This design was run with modified .lib files in place of the original ASAP7 PDK's. Gate delays, capacitances and power were changed (see the excerpt below), so these are not the results of the original ASAP7. The PDK's .lef, .gds and wire RC files are unchanged.

[config.mk]
export PLATFORM = asap7
export DESIGN_NAME = sub_nibble_serial
export DESIGN_NICKNAME = d
export VERILOG_FILES = /design/src/rtl/sub_nibble_serial.sv
export SDC_FILE = /design/constraint.sdc
export NUM_CORES = 1
export LEC_CHECK = 0
export ABC_AREA = 1
export BC_NLDM_LIB_FILES = /design/modified/asap7sc7p5t_AO_RVT_FF_nldm_211120.lib /design/modified/asap7sc7p5t_INVBUF_RVT_FF_nldm_220122.lib /design/modified/asap7sc7p5t_OA_RVT_FF_nldm_211120.lib /design/modified/asap7sc7p5t_SIMPLE_RVT_FF_nldm_211120.lib /design/modified/asap7sc7p5t_SEQ_RVT_FF_nldm_220123.lib
export BUFFER_PORTS_ARGS = -buffer_cell BUFx2_ASAP7_75t_R
export CAP_MARGIN = 30
export CELL_PAD_IN_SITES_DETAIL_PLACEMENT = 1
export CELL_PAD_IN_SITES_GLOBAL_PLACEMENT = 1
export CORE_MARGIN = 2
export CORE_UTILIZATION = 32
export CORNER = BC
export CTS_CLUSTER_DIAMETER = 8
export DETAILED_ROUTE_END_ITERATION = 10
export GPL_TIMING_DRIVEN = 0
export PLACE_DENSITY = 0.63
export SLEW_MARGIN = 40
export SYNTH_ARGS = -nofsm -noshare
export SYNTH_HDL_FRONTEND = slang
export SYNTH_SLANG_ARGS = --single-unit
[constraint.sdc]
# times in ps, capacitances in fF
create_clock -name clk_i -period 290 [get_ports clk_i]
set_input_delay 29 -clock clk_i [delete_from_list [all_inputs] [get_ports clk_i]]
set_output_delay 29 -clock clk_i [all_outputs]
set_load 5 [all_outputs]
[src/rtl/sub_nibble_serial.sv]
// rtl/sub_nibble_serial.sv - nibble-serial W-bit subtractor d = x - y with start/done handshake
// Optional macro SUB_OVF_EN adds the signed-overflow output ovf_o.
module sub_nibble_serial #(
   parameter int W = 16
) (
   input  logic         clk_i,
   input  logic         rst_i,
   input  logic         start_i,
   input  logic [W-1:0] x_i,
   input  logic [W-1:0] y_i,
   output logic         busy_o,
   output logic         done_o,
   output logic [W-1:0] d_o,
   output logic         bo_o
`ifdef SUB_OVF_EN
   ,
   output logic         ovf_o
`endif
);
   localparam int N  = W / 4;
   localparam int CW = $clog2(N);

   typedef enum logic {IDLE, RUN} state_t;

   state_t        state_q;
   logic [W-1:0]  x_q, y_q, d_q;
   logic [CW-1:0] cnt_q;
   logic          borrow_q, busy_q, done_q, bo_q;
`ifdef SUB_OVF_EN
   logic          ovf_q;
`endif

   logic [CW+1:0] base;
   logic [3:0]    a, b, g, p, bc, diff;
   logic          bout, last;

   // One 4-bit borrow-lookahead slice on the nibble selected by cnt_q.
   always_comb begin
      base  = {cnt_q, 2'b00};
      a     = x_q[base +: 4];
      b     = y_q[base +: 4];
      g     = ~a & b;
      p     = ~(a ^ b);
      bc[0] = borrow_q;
      bc[1] = g[0] | (p[0] & borrow_q);
      bc[2] = g[1] | (p[1] & g[0]) | (p[1] & p[0] & borrow_q);
      bc[3] = g[2] | (p[2] & g[1]) | (p[2] & p[1] & g[0])
            | (p[2] & p[1] & p[0] & borrow_q);
      bout  = g[3] | (p[3] & g[2]) | (p[3] & p[2] & g[1])
            | (p[3] & p[2] & p[1] & g[0]) | (p[3] & p[2] & p[1] & p[0] & borrow_q);
      diff  = a ^ b ^ bc;
      last  = (cnt_q == CW'(N - 1));
   end

   always_ff @(posedge clk_i) begin
      if (rst_i) begin
         state_q  <= IDLE;
         x_q      <= '0;
         y_q      <= '0;
         d_q      <= '0;
         cnt_q    <= '0;
         borrow_q <= 1'b0;
         busy_q   <= 1'b0;
         done_q   <= 1'b0;
         bo_q     <= 1'b0;
`ifdef SUB_OVF_EN
         ovf_q    <= 1'b0;
`endif
      end else begin
         case (state_q)
            IDLE: begin
               done_q <= 1'b0;
               if (start_i) begin
                  x_q      <= x_i;
                  y_q      <= y_i;
                  d_q      <= '0;
                  cnt_q    <= '0;
                  borrow_q <= 1'b0;
                  busy_q   <= 1'b1;
                  bo_q     <= 1'b0;
`ifdef SUB_OVF_EN
                  ovf_q    <= 1'b0;
`endif
                  state_q  <= RUN;
               end
            end
            RUN: begin
               d_q[base +: 4] <= diff;
               borrow_q       <= bout;
               if (last) begin
                  bo_q    <= bout;
                  busy_q  <= 1'b0;
                  done_q  <= 1'b1;
`ifdef SUB_OVF_EN
                  ovf_q   <= (x_q[W-1] ^ y_q[W-1]) & (diff[3] ^ x_q[W-1]);
`endif
                  state_q <= IDLE;
               end else begin
                  cnt_q <= cnt_q + 1'b1;
               end
            end
            default: state_q <= IDLE;
         endcase
      end
   end

   assign busy_o = busy_q;
   assign done_o = done_q;
   assign d_o    = d_q;
   assign bo_o   = bo_q;
`ifdef SUB_OVF_EN
   assign ovf_o  = ovf_q;
`endif

endmodule
[asap7_excerpts/config.mk]
# Some lines of asap7/config.mk
# The design's config.mk overrides what is set with ?=.
export DONT_USE_CELLS          = *x1p*_ASAP7* *xp*_ASAP7*
export DONT_USE_CELLS          += SDF* ICG*
export PLACE_DENSITY ?= 0.60
export MIN_ROUTING_LAYER       ?= M2
export MIN_CLK_ROUTING_LAYER   ?= M4
export MAX_ROUTING_LAYER       ?= M7
[asap7_excerpts/tech.lef]
# Some lines of asap7/lef/asap7_tech_1x_201209.lef
LAYER M1
  TYPE ROUTING ;
  DIRECTION VERTICAL ;
  PITCH 0.036 ;
  WIDTH 0.018 ;
END M1
LAYER M2
  TYPE ROUTING ;
  DIRECTION HORIZONTAL ;
  WIDTH 0.018 ;
  PITCH 0.045 0.036 ;
END M2
LAYER M3
  TYPE ROUTING ;
  DIRECTION VERTICAL ;
  PITCH 0.036 ;
  WIDTH 0.018 ;
END M3
LAYER M4
  TYPE ROUTING ;
  DIRECTION HORIZONTAL ;
  PITCH 0.048 ;
  WIDTH 0.024 ;
END M4
LAYER M5
  TYPE ROUTING ;
  DIRECTION VERTICAL ;
  PITCH 0.048 ;
  WIDTH 0.024 ;
END M5
LAYER M6
  TYPE ROUTING ;
  DIRECTION HORIZONTAL ;
  PITCH 0.064 ;
  WIDTH 0.032 ;
END M6
LAYER M7
  TYPE ROUTING ;
  DIRECTION VERTICAL ;
  PITCH 0.064 ;
  WIDTH 0.032 ;
  TYPE ROUTING ;
  DIRECTION VERTICAL ;
END M7
# Some lines of asap7/lef/asap7sc7p5t_28_R_1x_220121a.lef
SITE asap7sc7p5t
  CLASS CORE ;
  SIZE 0.054 BY 0.270 ;
END asap7sc7p5t
[asap7_excerpts/setRC.tcl]
# Some lines of asap7/setRC.tcl
# kohm/um and fF/um, for estimates until the routed wires are extracted.
set_layer_rc -layer M2 -resistance 4.62311E-02 -capacitance 1.84542E-01
set_layer_rc -layer M3 -resistance 3.63251E-02 -capacitance 1.53955E-01
set_layer_rc -layer M4 -resistance 2.03083E-02 -capacitance 1.89434E-01
set_layer_rc -layer M5 -resistance 1.93005E-02 -capacitance 1.71593E-01
set_layer_rc -layer M6 -resistance 1.18619E-02 -capacitance 1.76146E-01
set_layer_rc -layer M7 -resistance 1.25311E-02 -capacitance 1.47030E-01
set_wire_rc -signal -resistance 3.23151E-02 -capacitance 1.73323E-01
set_wire_rc -clock -resistance 5.13971E-02 -capacitance 1.44549E-01
[asap7_excerpts/modified/cells.lib]
/* Modified .lib (not the original ASAP7 values) */
/* Excerpt of the modified library that the flow read. It holds, for a selection of cell families,
   the type with the most total area after synthesis of run 1. It also covers part of the worst
   setup path after synthesis of run 1. Delay tables are given for some arcs of that path, cut to
   the rows and columns near its slews and loads. Of an arc's conditions, only those that set its
   delay on the path are kept. Further tables are examples, with their first few index points only.
   Units and nominal conditions, the same in each file, are given once. Other cells, attributes and
   tables are omitted. */
/* /design/modified/asap7sc7p5t_AO_RVT_FF_nldm_211120.lib (modified) */
library (asap7sc7p5t_AO_RVT_FF_nldm_211120) {
  delay_model : table_lookup;
  capacitive_load_unit (1,ff);
  leakage_power_unit : "1pW";
  time_unit : "1ps";
  voltage_unit : "1V";
  nom_voltage : 0.77;
  lu_table_template (delay_template_7x7_x1) {
    variable_1 : input_net_transition;
    variable_2 : total_output_net_capacitance;
  }
  cell (AO22x1_ASAP7_75t_R) {
    area : 0.13122;
    pin (Y) {
      direction : output;
      function : "(A1 * A2) + (B1 * B2)";
      max_capacitance : 46.08;
      timing () {
        related_pin : "A1";
        timing_sense : positive_unate;
        timing_type : combinational;
        when : "(A2 * !B1 * B2)";
        cell_fall (delay_template_7x7_x1) {
          index_1 ("5, 10, 20, 40");
          index_2 ("0.72, 1.44");
          values ( \
            "16.2215, 18.3279", \
            "17.3203, 19.4343", \
            "19.4112, 21.5176", \
            "22.8255, 24.9886" \
          );
        }
      }
    }
    pin (A1) {
      direction : input;
      capacitance : 0.435877;
    }
    pin (A2) {
      direction : input;
      capacitance : 0.473648;
    }
    pin (B1) {
      direction : input;
      capacitance : 0.46146;
    }
    pin (B2) {
      direction : input;
      capacitance : 0.489435;
    }
  }
  cell (AOI22x1_ASAP7_75t_R) {
    area : 0.1458;
    leakage_power () {
      value : 173.011;
    }
    pin (Y) {
      direction : output;
      function : "(!A1 * !B1) + (!A1 * !B2) + (!A2 * !B1) + (!A2 * !B2)";
      max_capacitance : 46.08;
    }
    pin (A1) {
      direction : input;
      capacitance : 1.25886;
    }
    pin (A2) {
      direction : input;
      capacitance : 1.40171;
    }
    pin (B1) {
      direction : input;
      capacitance : 1.15835;
    }
    pin (B2) {
      direction : input;
      capacitance : 1.31099;
    }
  }
}
/* /design/modified/asap7sc7p5t_INVBUF_RVT_FF_nldm_220122.lib (modified) */
library (asap7sc7p5t_INVBUF_RVT_FF_nldm_211120) {
  lu_table_template (delay_template_7x7_x1) {
    variable_1 : input_net_transition;
    variable_2 : total_output_net_capacitance;
  }
  cell (BUFx2_ASAP7_75t_R) {
    area : 0.0729;
    leakage_power () {
      value : 59.1454;
    }
    pin (Y) {
      direction : output;
      function : "A";
      max_capacitance : 92.16;
      timing () {
        related_pin : "A";
        timing_sense : positive_unate;
        timing_type : combinational;
        cell_rise (delay_template_7x7_x1) {
          index_1 ("5, 10");
          index_2 ("1.44, 2.88, 5.76");
          values ( \
            "8.34145, 9.84477, 12.5105", \
            "9.34375, 10.8432, 13.5106" \
          );
        }
      }
    }
    pin (A) {
      direction : input;
      capacitance : 0.588583;
    }
  }
  cell (INVx1_ASAP7_75t_R) {
    area : 0.04374;
    leakage_power () {
      value : 34.5732;
    }
    pin (Y) {
      direction : output;
      function : "!A";
      max_capacitance : 46.08;
    }
    pin (A) {
      direction : input;
      capacitance : 0.670042;
    }
  }
  cell (INVx2_ASAP7_75t_R) {
    area : 0.05832;
    pin (Y) {
      direction : output;
      function : "!A";
      max_capacitance : 92.16;
      timing () {
        related_pin : "A";
        timing_sense : negative_unate;
        timing_type : combinational;
        cell_rise (delay_template_7x7_x1) {
          index_1 ("20, 40, 80");
          index_2 ("2.88, 5.76, 11.52, 23.04");
          values ( \
            "10.1366, 14.255, 21.122, 34.6908", \
            "13.456, 19.0441, 27.3091, 41.1342", \
            "18.1478, 25.5898, 36.7718, 53.4995" \
          );
        }
      }
    }
    pin (A) {
      direction : input;
      capacitance : 1.29404;
    }
  }
}
/* /design/modified/asap7sc7p5t_OA_RVT_FF_nldm_211120.lib (modified) */
library (asap7sc7p5t_OA_RVT_FF_nldm_211120) {
  lu_table_template (delay_template_7x7_x1) {
    variable_1 : input_net_transition;
    variable_2 : total_output_net_capacitance;
  }
  power_lut_template (power_template_7x7_x1) {
    variable_1 : input_transition_time;
    variable_2 : total_output_net_capacitance;
  }
  cell (OA21x2_ASAP7_75t_R) {
    area : 0.10206;
    leakage_power () {
      value : 80.5072;
    }
    pin (Y) {
      direction : output;
      function : "(A1 * B) + (A2 * B)";
      max_capacitance : 92.16;
      internal_power () {
        related_pin : "B";
        when : "(!A1 * A2)";
        rise_power (power_template_7x7_x1) {
          index_1 ("5, 10, 20");
          index_2 ("1.44, 2.88, 5.76");
          values ( \
            "0.225522, 0.235959, 0.247589", \
            "0.219394, 0.229138, 0.241386", \
            "0.214454, 0.221427, 0.225722" \
          );
        }
      }
    }
    pin (A1) {
      direction : input;
      capacitance : 0.562705;
    }
    pin (A2) {
      direction : input;
      capacitance : 0.590126;
    }
    pin (B) {
      direction : input;
      capacitance : 0.579052;
    }
  }
  cell (OAI21x1_ASAP7_75t_R) {
    area : 0.11664;
    pin (Y) {
      direction : output;
      function : "(!A1 * !A2) + (!B)";
      max_capacitance : 46.08;
      timing () {
        related_pin : "A2";
        timing_sense : negative_unate;
        timing_type : combinational;
        cell_fall (delay_template_7x7_x1) {
          index_1 ("5, 10, 20");
          index_2 ("1.44, 2.88");
          values ( \
            "6.10023, 8.42856", \
            "6.8983, 9.23896", \
            "8.12336, 10.6929" \
          );
        }
      }
    }
    pin (A1) {
      direction : input;
      capacitance : 1.12768;
    }
    pin (A2) {
      direction : input;
      capacitance : 0.981817;
    }
    pin (B) {
      direction : input;
      capacitance : 1.25479;
    }
  }
}
/* /design/modified/asap7sc7p5t_SIMPLE_RVT_FF_nldm_211120.lib (modified) */
library (asap7sc7p5t_SIMPLE_RVT_FF_nldm_250407) {
  lu_table_template (delay_template_7x7) {
    variable_1 : input_net_transition;
    variable_2 : total_output_net_capacitance;
  }
  power_lut_template (power_template_7x7) {
    variable_1 : input_transition_time;
    variable_2 : total_output_net_capacitance;
  }
  cell (AND2x2_ASAP7_75t_R) {
    area : 0.08748;
    cell_leakage_power : 121.548;
    leakage_power () {
      value : 121.548;
    }
    pin (Y) {
      direction : output;
      function : "(A * B)";
      max_capacitance : 92.16;
      timing () {
        related_pin : "A";
        timing_sense : positive_unate;
        timing_type : combinational;
        cell_rise (delay_template_7x7) {
          index_1 ("5, 10");
          index_2 ("1.44, 2.88, 5.76");
          values ( \
            "12.754, 14.9379, 18.7051", \
            "13.6053, 15.7871, 19.5493" \
          );
        }
      }
    }
    pin (A) {
      direction : input;
      capacitance : 0.480698;
    }
    pin (B) {
      direction : input;
      capacitance : 0.490459;
    }
  }
  cell (FAx1_ASAP7_75t_R) {
    area : 0.20412;
    cell_leakage_power : 187.605;
    leakage_power () {
      value : 187.605;
    }
    pin (CON) {
      direction : output;
      function : "(!A * !B) + (!A * !CI) + (!B * !CI)";
      max_capacitance : 46.08;
      timing () {
        related_pin : "CI";
        timing_sense : negative_unate;
        timing_type : combinational;
        when : "(!A * B)";
        cell_rise (delay_template_7x7) {
          index_1 ("10, 20, 40");
          index_2 ("0.72, 1.44, 2.88");
          values ( \
            "11.3242, 14.2937, 20.0892", \
            "13.6662, 16.6225, 22.424", \
            "17.5086, 21.1034, 27.2499" \
          );
        }
      }
    }
    pin (SN) {
      direction : output;
      function : "(A * B * !CI) + (A * !B * CI) + (!A * B * CI) + (!A * !B * !CI)";
      max_capacitance : 46.08;
    }
    pin (A) {
      direction : input;
      capacitance : 1.79809;
    }
    pin (B) {
      direction : input;
      capacitance : 1.97294;
    }
    pin (CI) {
      direction : input;
      capacitance : 1.45314;
    }
  }
  cell (NAND2x1_ASAP7_75t_R) {
    area : 0.08748;
    cell_leakage_power : 91.2785;
    leakage_power () {
      value : 91.2785;
    }
    pin (Y) {
      direction : output;
      function : "(!A) + (!B)";
      max_capacitance : 46.08;
      timing () {
        related_pin : "A";
        timing_sense : negative_unate;
        timing_type : combinational;
        cell_rise (delay_template_7x7) {
          index_1 ("5, 10");
          index_2 ("0.72, 1.44, 2.88");
          values ( \
            "6.82435, 8.58634, 12.0114", \
            "8.2667, 10.0392, 13.4876" \
          );
        }
      }
    }
    pin (A) {
      direction : input;
      capacitance : 1.03582;
    }
    pin (B) {
      direction : input;
      capacitance : 1.03733;
    }
  }
  cell (NOR2x1_ASAP7_75t_R) {
    area : 0.08748;
    cell_leakage_power : 66.5157;
    leakage_power () {
      value : 66.5157;
    }
    pin (Y) {
      direction : output;
      function : "(!A * !B)";
      max_capacitance : 46.08;
      timing () {
        related_pin : "B";
        timing_sense : negative_unate;
        timing_type : combinational;
        cell_fall (delay_template_7x7) {
          index_1 ("20, 40");
          index_2 ("1.44, 2.88");
          values ( \
            "9.94106, 13.581", \
            "12.6297, 17.4064" \
          );
        }
      }
      internal_power () {
        related_pin : "B";
        rise_power (power_template_7x7) {
          index_1 ("5, 10");
          index_2 ("0.72, 1.44, 2.88");
          values ( \
            "0.571121, 0.58432, 0.594935", \
            "0.556447, 0.567393, 0.581817" \
          );
        }
      }
    }
    pin (A) {
      direction : input;
      capacitance : 0.795291;
    }
    pin (B) {
      direction : input;
      capacitance : 0.806059;
    }
  }
  cell (OR2x2_ASAP7_75t_R) {
    area : 0.08748;
    cell_leakage_power : 118.547;
    leakage_power () {
      value : 118.547;
    }
    pin (Y) {
      direction : output;
      function : "(A) + (B)";
      max_capacitance : 92.16;
      timing () {
        related_pin : "A";
        timing_sense : positive_unate;
        timing_type : combinational;
        cell_rise (delay_template_7x7) {
          index_1 ("10, 20, 40");
          index_2 ("1.44, 2.88");
          values ( \
            "9.66508, 11.0981", \
            "11.4594, 12.8924", \
            "14.0595, 15.5208" \
          );
        }
      }
    }
    pin (A) {
      direction : input;
      capacitance : 0.551154;
    }
    pin (B) {
      direction : input;
      capacitance : 0.54916;
    }
  }
  cell (XNOR2x2_ASAP7_75t_R) {
    area : 0.16038;
    cell_leakage_power : 137.385;
    leakage_power () {
      value : 137.385;
    }
    pin (Y) {
      direction : output;
      function : "(A * B) + (!A * !B)";
      max_capacitance : 92.16;
    }
    pin (A) {
      direction : input;
      capacitance : 1.00648;
    }
    pin (B) {
      direction : input;
      capacitance : 0.943336;
    }
  }
  cell (XOR2x2_ASAP7_75t_R) {
    area : 0.16038;
    pin (Y) {
      direction : output;
      function : "(A * !B) + (!A * B)";
      max_capacitance : 92.16;
      timing () {
        related_pin : "A";
        timing_sense : non_unate;
        timing_type : combinational;
        cell_rise (delay_template_7x7) {
          index_1 ("5, 10, 20, 40");
          index_2 ("1.44, 2.88, 5.76");
          values ( \
            "12.4396, 13.8318, 16.2017", \
            "13.2298, 14.6242, 16.9937", \
            "14.604, 15.9996, 18.3705", \
            "16.636, 18.0205, 20.3854" \
          );
        }
      }
    }
    pin (A) {
      direction : input;
      capacitance : 0.926118;
    }
    pin (B) {
      direction : input;
      capacitance : 1.00602;
    }
  }
}
/* /design/modified/asap7sc7p5t_SEQ_RVT_FF_nldm_220123.lib (modified) */
library (asap7sc7p5t_SEQ_RVT_FF_nldm_220123) {
  lu_table_template (delay_template_7x7) {
    variable_1 : input_net_transition;
    variable_2 : total_output_net_capacitance;
  }
  power_lut_template (passive_power_template_7x1) {
    variable_1 : input_transition_time;
  }
  cell (DFFHQNx1_ASAP7_75t_R) {
    area : 0.2916;
    leakage_power () {
      value : 217.005;
    }
    pin (QN) {
      direction : output;
      function : "IQN";
      max_capacitance : 46.08;
      timing () {
        related_pin : "CLK";
        timing_sense : non_unate;
        timing_type : rising_edge;
        cell_fall (delay_template_7x7) {
          index_1 ("5, 10");
          index_2 ("2.88, 5.76");
          values ( \
            "37.8246, 45.8872", \
            "39.2165, 47.2781" \
          );
        }
      }
    }
    pin (CLK) {
      direction : input;
      capacitance : 0.370627;
      internal_power () {
        when : "(!D * !QN)";
        fall_power (passive_power_template_7x1) {
          index_1 ("5, 10");
          values ( \
            "0.722639, 0.716806" \
          );
        }
      }
    }
    pin (D) {
      direction : input;
      capacitance : 0.441158;
    }
    ff (IQN,IQNN) {
      clocked_on : "CLK";
      next_state : "!D";
    }
  }
}
# results with the modified .lib
# The excerpt's cells in the synthesized netlist of run 1
# synth_cells_by_type
cell,n,total_area_um2
DFFHQNx1,55,16.038
OA21x2,32,3.266
NOR2x1,29,2.537
INVx1,44,1.925
NAND2x1,18,1.575
AOI22x1,9,1.312
BUFx2,16,1.166
OAI21x1,10,1.166
XNOR2x2,4,0.642
AND2x2,7,0.612
OR2x2,4,0.350
XOR2x2,2,0.321
AO22x1,2,0.262
FAx1,1,0.204
INVx2,1,0.058
types not in the excerpt (15),70,8.835
all cells,304,40.270

# Worst setup path after synthesis of run 1, arc by arc
# Ideal clock, no wire load.
# synth_path_start
path_kind,register to register
launch_clk_at_ps,0.0
# synth_arcs
cell,arc,edges,input_slew_ps,output_load_fF,cell_delay_ps
DFFHQNx1,CLK->QN,rise->fall,0.0,3.54,38.3
INVx2,A->Y,fall->rise,25.3,7.81,18.1
NOR2x1,B->Y,rise->fall,25.1,2.68,14.0
AO22x1,A1->Y,fall->fall,16.6,0.56,18.2
AO221x1,C->Y,fall->fall,6.7,1.45,21.3
FAx1,CI->CON,fall->rise,11.1,2.63,19.3
OR2x2,A->Y,rise->rise,34.2,0.98,12.8
OAI21x1,A2->Y,rise->fall,4.5,1.91,6.8
XOR2x2,A->Y,fall->rise,11.1,4.57,16.2
AOI21x1,A2->Y,rise->fall,9.6,1.62,7.8
NOR2x2,B->Y,fall->rise,11.5,0.44,5.4
# synth_path_end
arrival_ps,178.3
t_required_ps,276.3
slack_ps,98.0

# results with the modified .lib
==> flow_metrics.tcl, run 1 <==
set metrics [dict create \
    yosys_register_bits 55 \
    power.share.switching_pct 26.2 \
    hold_start "x_i[7]" \
    synthCells 304 \
    totalPowerFinal_uw 650 \
    global_route.overflow_total 0 \
    core_area_um2 120 \
    insertedDiodeCount 0 \
    placer_congestion 0.531 \
    setup_viol 0 \
    cellInternalPower_uw 480 \
    cts-buffers-inserted 5 \
    cts.clk_slew.worst_paths_ps 13 \
    post-place-ws_ps 80.8 \
    detail_route.vias_per_cell 6.05 \
    dpl.hpwl_um 688 \
    fin_crit_ps 204 \
    starting_density_pct 33.5 \
    tightest_slew_ps 44.9 \
    max_stage_delay_ps 42 \
    drc 0 \
    area.growth.synth_to_final_pct 18.0 \
    cts.sinks 55 \
    worstPathRequired_ps 311 \
    leakagePower_nw 33.5 \
    via_count 2691 \
    worst_r2r_startpoint "cnt_q[1]" \
    multi_input_area_um2 20.3 \
    groute.usage.overall_pct 4.71 \
    boundaryPins 54 \
    die_width_um 15.2 \
    critical_path.max_fanout 8 \
    start_kind "register" \
    area.sequential_um2 16.0 \
    period_share_pct 70.4 \
    layout.core_utilization_pct 39.6 \
    postRouteWirelength_um 871 \
    setup_slack_ps 85.9 \
    max_clock_skew_ps 2.46 \
    hp-class "primary input to register" \
    clock_path_buffers 2 \
    first_global_vias 2582 \
    design.final.nets 400 \
    holdPathStages 2 \
    timing.critical_path.arrival_ps 225 \
    ctsRootBufferMaster "BUFx4_ASAP7_75t_R" \
    tritoncts_clock_tree "done" \
    worstPathCellList "INVx2 -> NOR2x1 -> AO22x1 -> AO221x1 -> FAx1 -> OR2x2 -> OAI21x1 -> XOR2x2 -> AOI21x1 -> NOR2x2" \
    m3_length_um 397 \
    worst_vdd_drop_v 0.00327 \
    drt_first_pass_iters 2 \
    yosysTopAreaCellShare_pct 39.8 \
    average_cell_area_after_synthesis_um2 0.132 \
    fmax_ghz 4.90 \
    crit_path_end_kind "register" \
    switchingPower_uw 170 \
    min_delay_worst_endpoint "x_q[7]" \
    cpMaxStageDelayCell "DFFHQNx1_ASAP7_75t_R" \
    unrepaired_setup_endpoints_after_global_routing "false" \
    yosys-top-cells-area "DFFHQNx1_ASAP7_75t_R, OA21x2_ASAP7_75t_R, NOR2x1_ASAP7_75t_R" \
    timing_hold_violations_final 0 \
    worstReg2RegEnd "d_o[3]" \
    worstRegToRegCells 10 \
    power.clock.fraction_pct 26.9 \
    status "finished, final reports clean" \
    cts.htree.levels 2 \
    drtIter0Drc 42 \
    synth_cell_types 30 \
    setup_tns_ps 0 \
    pin_count_of_the_biggest_net_entering_global_routing 17 \
    yosysTopAreaCell "DFFHQNx1_ASAP7_75t_R" \
    die_h_um 15.2 \
    port_buffers 53 \
    ant_nets 0 \
    power.density_nw_per_um2 13700 \
    synth_area_um2 40.3 \
    post_cts.resized_instances 0 \
    grt_pass1_wl_um 1380 \
    filler_cell_count 758 \
    setup.worst_path.class "register to register" \
    timing.max_slew.rel_slack_pct 86.0 \
    die-area_um2 232 \
    m4_wirelength_um 56 \
    wire_per_inst_um 1.96 \
    power_frac_comb_pct 24.4 \
    layout-drive-gt1-share_pct 46.8 \
    ys_seq_area_share_pct 39.8 \
    cts_hold_buffers 0 \
    ys_warn_count 1 \
    r2r_setup_slack_ps 86 \
    maxCapViolations 0 \
    synthesis.nets 340 \
    clkLatencyLatePin_ps 28 \
    wl_m2_um 371 \
    power_frac_seq_pct 48.6 \
    postCtsSetupRepairBufs 0 \
    fp-row-count 40 \
    pins_over_their_slew_limit 0 \
]
## final cells by class
class	instances	share of cell area, %
buffer	19	3.80
inverter	46	4.57
clock buffer	8	2.21
multi-input combinational	184	42.6
timing repair buffer	53	8.13
sequential	55	33.8
tap	80	4.91
## cells by family after synthesis
logic type | after synthesis | synth area share [%]
DFF | 55 | 39.8
buffers and inverters | 65 | 9.88
xor gates and xnor gates | 6 | 2.39
adders and majority gates | 2 | 0.833
and+or+nand+nor | 82 | 20.4
AOI/OAI and AO/OA | 94 | 26.6
## worst max path at each step
stage               slack, ps      from       to
floorplan                  98  cnt_q[1]  d_o[11]
global placement           82  cnt_q[1]   d_o[3]
detailed placement         81  cnt_q[1]  d_o[11]
CTS                        84  cnt_q[1]  d_o[11]
global route               76  cnt_q[1]  d_o[12]
finish                     86  cnt_q[1]   d_o[3]
## critical path: cells and delay by family, from the launching register on
family                   cells  cell delay (ps)
adder cells (fa/ha/maj)      1               22
flip-flops                   1               42
AND/OR/NAND/NOR              3               36
buffers and inverters        1               20
AO/OA/AOI/OAI                4               57
XOR/XNOR                     1               17
## metrics by stage
step / cell area, um2 / hold WS (ps) / instances
2_1_floorplan: 40.3 / 24.5 / 304
3_3_place_gp: 46.5 / 31.7 / 437
3_5_place_dp: 46.5 / 32.0 / 437
4_1_cts: 47.5 / 7.60 / 445
5_1_grt: 47.5 / 6.81 / 445
6_report: 47.5 / 8.95 / 445
## state kept, by name (all words and copies together) (netlist names)
signal and count:
d_o 16, x_q 16, y_q 16, cnt_q 2, bo_o 1, borrow_q 1
busy_o 1, done_o 1, state_q 1
## Yosys cell counts
master / count
NAND2x2_ASAP7_75t_R: 4
XOR2x2_ASAP7_75t_R: 2
NOR2x1_ASAP7_75t_R: 29
INVx2_ASAP7_75t_R: 1
INVx1_ASAP7_75t_R: 44
AO221x1_ASAP7_75t_R: 1
AND3x1_ASAP7_75t_R: 5
AOI22x1_ASAP7_75t_R: 9
XNOR2x2_ASAP7_75t_R: 4
BUFx2_ASAP7_75t_R: 16
OA21x2_ASAP7_75t_R: 32
AND2x2_ASAP7_75t_R: 7
OA211x2_ASAP7_75t_R: 20
NAND2x1_ASAP7_75t_R: 18
FAx1_ASAP7_75t_R: 1
INVx11_ASAP7_75t_R: 1
OAI21x1_ASAP7_75t_R: 10
OR2x2_ASAP7_75t_R: 4
AND2x4_ASAP7_75t_R: 1
AO22x1_ASAP7_75t_R: 2
DFFHQNx1_ASAP7_75t_R: 55
AOI21x1_ASAP7_75t_R: 11
AO32x1_ASAP7_75t_R: 4
NOR2x2_ASAP7_75t_R: 13
AO22x2_ASAP7_75t_R: 1
MAJx2_ASAP7_75t_R: 1
AO21x1_ASAP7_75t_R: 4
BUFx5_ASAP7_75t_R: 1
OR3x1_ASAP7_75t_R: 1
BUFx12f_ASAP7_75t_R: 2
## per-layer routing
layer  GRT usage [%]  share of wire (%)  up-vias
M1                 -                  -     1107
M2              10.2                 43     1458
M3              9.20                 46       93
M4              1.84                6.4       33
M5              1.76                5.3        0
M6                 0                  0        0
M7                 0                  0        -
## power by group through the flow
stage	Sequential [mW]	Combinational [mW]	Clock, mW
after floorplan	0.324	0.130	0
after global routing	0.317	0.168	0.187
after CTS	0.317	0.162	0.180
final	0.316	0.159	0.175
after detailed placement	0.325	0.161	0
after global placement	0.325	0.160	0
## cells in the final DEF (no fill, tap or decap), drive strengths merged, types with 2 or more instances in the layout
cell	synthesis	routed
NOR2	42	42
AO22	3	3
OR2	4	4
INV	46	46
XNOR2	4	4
OAI21	10	10
OA211	20	20
AND3	5	5
OA21	32	32
AO32	4	4
NAND2	22	22
AND2	8	8
DFFHQN	55	55
AOI22	9	9
XOR2	2	2
BUF	19	80
AOI21	11	11
AO21	4	4
No activity file was read; power rests on OpenSTA's default activity.
==> inputs of run 2 (changes only) <==
Settings changed: ABC_AREA 1 to 0.
Clock period 290 ps to 204 ps, I/O delays scaled along.
# results with the modified .lib
==> flow_metrics.tcl, run 2 <==
set metrics [dict create \
    synth_top_cells_by_count "DFFHQNx1_ASAP7_75t_R, OA211x2_ASAP7_75t_R, INVx1_ASAP7_75t_R, NAND2x1_ASAP7_75t_R, BUFx2_ASAP7_75t_R" \
    ant_nets 0 \
    via_count 2919 \
    layout-drive-gt1-share_pct 47.2 \
    dpl.hpwl_um 763 \
    first_global_vias 2880 \
    filler_cell_count 771 \
    yosysTopAreaCellShare_pct 39.3 \
    cpLargestDelayFamily "compound AO/OA/AOI/OAI gates" \
    switchingPower_uw 253 \
    pin_count_of_the_biggest_net_entering_global_routing 18 \
    power_frac_seq_pct 47.8 \
    min_delay_worst_endpoint "y_q[11]" \
    crit_path_end_kind "register" \
    cts.clk_slew.worst_paths_ps 13 \
    worst_r2r_startpoint "cnt_q[0]" \
    ys_warn_count 1 \
    clkLatencyLatePin_ps 28 \
    drtIter0Drc 76 \
    post-place-ws_ps -13.4 \
    yosys-top-cells-area "DFFHQNx1_ASAP7_75t_R, OA211x2_ASAP7_75t_R, NAND2x1_ASAP7_75t_R" \
    setup.worst_path.class "register to register" \
    most_common_flop_cell_mapped_by_yosys "DFFHQNx1_ASAP7_75t_R" \
    cts.htree.levels 2 \
    power.density_nw_per_um2 19600 \
    layout_common_cells "BUFx2_ASAP7_75t_R, DFFHQNx1_ASAP7_75t_R, OA211x2_ASAP7_75t_R" \
    crit_buf_inv 4 \
    power_frac_comb_pct 26.1 \
    tritoncts_clock_tree "done" \
    starting_density_pct 32.8 \
    design.final.nets 412 \
    leakagePower_nw 34.9 \
    setup_slack_ps 8.70 \
    synth_area_um2 40.8 \
    worstRegToRegCells 11 \
    pins_over_their_slew_limit 0 \
    ctsRootBufferMaster "BUFx4_ASAP7_75t_R" \
    cellInternalPower_uw 697 \
    timing.hold.ws_ps 4.27 \
    cts-buffers-inserted 5 \
    fp-row-count 41 \
    clock_path_buffers 2 \
    hold_start "y_i[11]" \
    grt_pass1_wl_um 1500 \
    worstReg2RegEnd "d_o[15]" \
    unrepaired_setup_endpoints_after_global_routing "false" \
    die-area_um2 234 \
    critical_path.max_fanout 10 \
    fmax_ghz 5.12 \
    totalPowerFinal_uw 950 \
    cts.sinks 55 \
    power.share.switching_pct 26.7 \
    worst_vdd_drop_v 0.00575 \
    groute.usage.overall_pct 5.10 \
    maxCapViolations 0 \
    max_clock_skew_ps 2.05 \
    postRouteWirelength_um 977 \
    cpMaxStageDelayCell "DFFHQNx1_ASAP7_75t_R" \
    async_flop_share_pct 0 \
    wire_per_inst_um 2.13 \
    die_width_um 15.3 \
    synthesis.nets 349 \
    layout.core_utilization_pct 39.0 \
    setup_viol 0 \
    die_h_um 15.3 \
    r2r_setup_slack_ps 9 \
    timing_hold_violations_final 0 \
    area.growth.synth_to_final_pct 18.8 \
    yosysTopAreaCell "DFFHQNx1_ASAP7_75t_R" \
    timing.max_slew.rel_slack_pct 83.8 \
    hp-class "primary input to register" \
    average_cell_area_after_synthesis_um2 0.130 \
    holdPathStages 2 \
    synth_cell_types 29 \
    core_area_um2 124 \
    drt_first_pass_iters 3 \
    status "finished, final reports clean" \
    boundaryPins 54 \
    start_kind "register" \
    synth.most_common_cell "DFFHQNx1_ASAP7_75t_R" \
    port_buffers 53 \
    placer_congestion 0.560 \
    setup_tns_ps 0 \
    leading_cell_type_in_the_layout_fill_and_taps_excluded "BUFx2_ASAP7_75t_R" \
    timing.critical_path.arrival_ps 217 \
    tightest_slew_ps 51.7 \
    fin_crit_ps 195 \
    max_stage_delay_ps 36 \
    drc 0 \
    ys_seq_area_share_pct 39.3 \
    yosys_register_bits 55 \
    cts_hold_buffers 0 \
    power.clock.fraction_pct 26.2 \
    worstPathRequired_ps 226 \
    worstPathCellList "BUFx3 -> BUFx4f -> NAND2x1 -> OA211x2 -> INVx1 -> OA21x2 -> FAx1 -> INVx2 -> AO211x2 -> AO21x1 -> AO31x2" \
    synthCells 313 \
    global_route.overflow_total 0 \
    detail_route.vias_per_cell 6.36 \
    insertedDiodeCount 0 \
    period_share_pct 95.7 \
]
## run 2: metal layers
layer	vias to the layer above	wire length, um	global-route usage (%)
M1	1212	-	-
M2	1586	437	11.5
M3	98	438	9.87
M4	23	69	2.24
M5	0	32	1.25
M6	0	0	0
M7	-	0	0
## run 2: kinds of logic after synthesis
kind of cell	Yosys count	share of synthesized area [%]
buffers and inverters	58	7.87
flip-flops	55	39.3
AND/OR/NAND/NOR	111	24.6
XOR/XNOR	3	1.18
AO/OA/AOI/OAI	85	26.5
adder cells (fa/ha/maj)	1	0.501
## run 2: worst max-delay path by stage
stage / startpoint / end / slack (ps) / depth (start not counted)
5_1_grt: cnt_q[0] / d_o[15] / 0.9 / 11
2_1_floorplan: cnt_q[0] / d_o[15] / 1 / 11
4_1_cts: cnt_q[0] / d_o[15] / 1 / 11
6_report: cnt_q[0] / d_o[15] / 9 / 11
3_3_place_gp: cnt_q[0] / d_o[15] / -13 / 11
3_5_place_dp: cnt_q[0] / d_o[15] / -13 / 11
## run 2: what timing repair did
item | CTS | global route
setup buffers | 2 | 1
setup endpoints to repair | 6 | 6
cloned | 0 | 0
endpoints found under the hold margin | 0 | 0
resized for setup | 1 | 2
## run 2: power by group through the flow
stage | registers (mW) | logic (mW) | clock network (mW)
after floorplan | 0.464 | 0.196 | 0
after detailed placement | 0.467 | 0.244 | 0
after CTS | 0.454 | 0.247 | 0.255
after global routing | 0.455 | 0.261 | 0.263
final | 0.454 | 0.248 | 0.249
after global placement | 0.467 | 0.243 | 0
## run 2: layout make-up
class	count	area (um2)	share of cell area, %
multi-input combinational	200	21.5	44.5
sequential	55	16.1	33.1
timing repair buffer	56	4.13	8.52
tap	82	2.39	4.94
inverter	39	1.75	3.61
buffer	19	1.53	3.16
clock buffer	7	0.977	2.02
clock inverter	1	0.0729	0.151
## run 2: per-stage QoR
| stage | instances | area, um2 |
|---|---|---|
| floorplan | 313 | 40.8 |
| global placement | 448 | 47.1 |
| detailed placement | 448 | 47.1 |
| CTS | 458 | 48.3 |
| global route | 459 | 48.4 |
| finish | 459 | 48.4 |
## run 2: worst register-to-register path, stage by stage (launching register included)
cell and delay [ps]:
DFFHQNx1_ASAP7_75t_R 36, BUFx3_ASAP7_75t_R 14, BUFx4f_ASAP7_75t_R 15, NAND2x1_ASAP7_75t_R 6, OA211x2_ASAP7_75t_R 20, INVx1_ASAP7_75t_R 5, OA21x2_ASAP7_75t_R 14, FAx1_ASAP7_75t_R 16
INVx2_ASAP7_75t_R 11, AO211x2_ASAP7_75t_R 24, AO21x1_ASAP7_75t_R 15, AO31x2_ASAP7_75t_R 14
==> inputs of run 3 (changes only) <==
--- a/config.mk
+++ b/config.mk
@@ -10,6 +10,6 @@
 export BUFFER_PORTS_ARGS = -buffer_cell BUFx2_ASAP7_75t_R
 export CAP_MARGIN = 30
-export CELL_PAD_IN_SITES_DETAIL_PLACEMENT = 1
-export CELL_PAD_IN_SITES_GLOBAL_PLACEMENT = 1
+export CELL_PAD_IN_SITES_DETAIL_PLACEMENT = 0
+export CELL_PAD_IN_SITES_GLOBAL_PLACEMENT = 2
 export CORE_MARGIN = 2
 export CORE_UTILIZATION = 32
@@ -18,5 +18,5 @@
 export DETAILED_ROUTE_END_ITERATION = 10
 export GPL_TIMING_DRIVEN = 0
-export PLACE_DENSITY = 0.63
+export PLACE_DENSITY = 0.74
 export SLEW_MARGIN = 40
 export SYNTH_ARGS = -nofsm -noshare
==> constraint.sdc (replaced) <==
# times in ps, capacitances in fF
create_clock -name clk_i -period 204 [get_ports clk_i]
set_input_delay 61.2 -clock clk_i [delete_from_list [all_inputs] [get_ports clk_i]]
set_output_delay 61.2 -clock clk_i [all_outputs]
set_load 5 [all_outputs]
# results with the modified .lib
==> flow_metrics.tcl, run 3 (same netlist as run 2, synthesis figures left out) <==
set metrics [dict create \
    status "finished, final reports clean" \
    core_area_um2 124 \
    period_share_pct 95.8 \
    final_instance_area_um2 48.4 \
    design.final.nets 414 \
    area.growth.synth_to_final_pct 18.6 \
    pins_over_their_slew_limit 0 \
    placer_congestion 0.533 \
    hp-class "register to register" \
    first_global_vias 2748 \
    maxCapViolations 0 \
    setup_viol 0 \
    drtIter0Drc 73 \
    cts.sinks 55 \
    power.density_nw_per_um2 18900 \
    fmax_ghz 5.12 \
    wire_per_inst_um 2.09 \
    timing_hold_violations_final 0 \
    port_buffers 53 \
    setup.worst_path.class "register to register" \
    max_clock_skew_ps 2.93 \
    drt_first_pass_iters 3 \
    timing.critical_path.arrival_ps 221 \
    boundaryPins 54 \
    via_count 2941 \
    timing.hold.ws_ps 40.6 \
    ant_nets 0 \
    global_route.overflow_total 0 \
    die_h_um 15.3 \
    instance_area_after_placement_um2 47.1 \
    cts-buffers-inserted 5 \
    start_kind "register" \
    cts.clk_slew.worst_paths_ps 13 \
    setup_tns_ps 0 \
    fp-row-count 41 \
    tritoncts_clock_tree "done" \
    groute.usage.overall_pct 4.98 \
    clock_path_buffers 2 \
    drc 0 \
    starting_density_pct 32.8 \
    insertedDiodeCount 0 \
    critical_path.max_fanout 10 \
    timing.max_slew.rel_slack_pct 84.1 \
    fin_crit_ps 195 \
    layout_common_cells "BUFx2_ASAP7_75t_R, DFFHQNx1_ASAP7_75t_R, OA211x2_ASAP7_75t_R" \
    crit_path_end_kind "register" \
    clkLatencyLatePin_ps 29 \
    layout-drive-gt1-share_pct 47.2 \
    leading_cell_type_in_the_layout_fill_and_taps_excluded "BUFx2_ASAP7_75t_R" \
    unrepaired_setup_endpoints_after_global_routing "false" \
    tightest_slew_ps 50.8 \
    pin_count_of_the_biggest_net_entering_global_routing 17 \
    cts.htree.levels 2 \
    detail_route.vias_per_cell 6.38 \
    worst_vdd_drop_v 0.00729 \
    worstPathRequired_ps 230 \
    leakagePower_nw 34.8 \
    postRouteWirelength_um 963 \
    die-area_um2 234 \
    dpl.hpwl_um 743 \
    die_width_um 15.3 \
    ctsRootBufferMaster "BUFx4_ASAP7_75t_R" \
    grt_pass1_wl_um 1470 \
]
==> run 3: final cells by class <==
type / instances / area (um2)
fillers: 674 / 76.0
multi-input cells: 200 / 21.5
flip-flops and latches: 55 / 16.1
repair buffers: 58 / 4.30
well taps: 82 / 2.39
inverters: 39 / 1.74
plain buffers: 19 / 1.50
clock buffers: 8 / 0.860
==> run 3: stage by stage <==
stage                     cells  worst slack [ps]  power, mW  utilization, %
after global routing        461              4.19      0.940            38.9
final                       461              8.63      0.913            38.9
after CTS                   457              1.48      0.915            38.6
after floorplan             313              1.01      0.661               -
after global placement      448             -12.0      0.709            37.9
after detailed placement    448             -12.6      0.710            37.9
==> run 3: power by group <==
group          switching [mW]  total, mW  leakage [nW]  internal, mW
registers              0.0164      0.453          12.9         0.437
logic                   0.127      0.248          21.5         0.121
clock network           0.108      0.211         0.436         0.103
==> run 3: worst max-delay path, stage by stage, from the launching register on <==
cell and delay (ps):
DFFHQNx2_ASAP7_75t_R 45, INVx2_ASAP7_75t_R 17, OA211x2_ASAP7_75t_R 26, AO21x1_ASAP7_75t_R 16, FAx1_ASAP7_75t_R 16, INVx1_ASAP7_75t_R 14
BUFx3_ASAP7_75t_R 11, AOI21x1_ASAP7_75t_R 12, XNOR2x2_ASAP7_75t_R 15, AO32x1_ASAP7_75t_R 18
==> run 3: worst paths after layout <==
path / start / end / slack [ps] / cells after the start
min: d_o[13] / d_o[13] / 41 / 2
max: cnt_q[1] / d_o[14] / 9 / 9
max reg2reg: cnt_q[1] / d_o[14] / 9 / 9
min reg2reg: d_o[13] / d_o[13] / 41 / 2
==> run 3: metal layers <==
metal	global-route usage [%]	wire length, um
M6	0	0
M2	11.5	420
M7	0	0
M3	9.38	430
M4	2.24	81
M5	1.25	30
==> run 3: repair_timing <==
item / in CTS / in global routing
resized for setup: 1 / 0
hold buffers: 0 / 0
pin swaps: 0 / 0
endpoints found under the setup margin: 6 / 6
setup buffers: 1 / 4
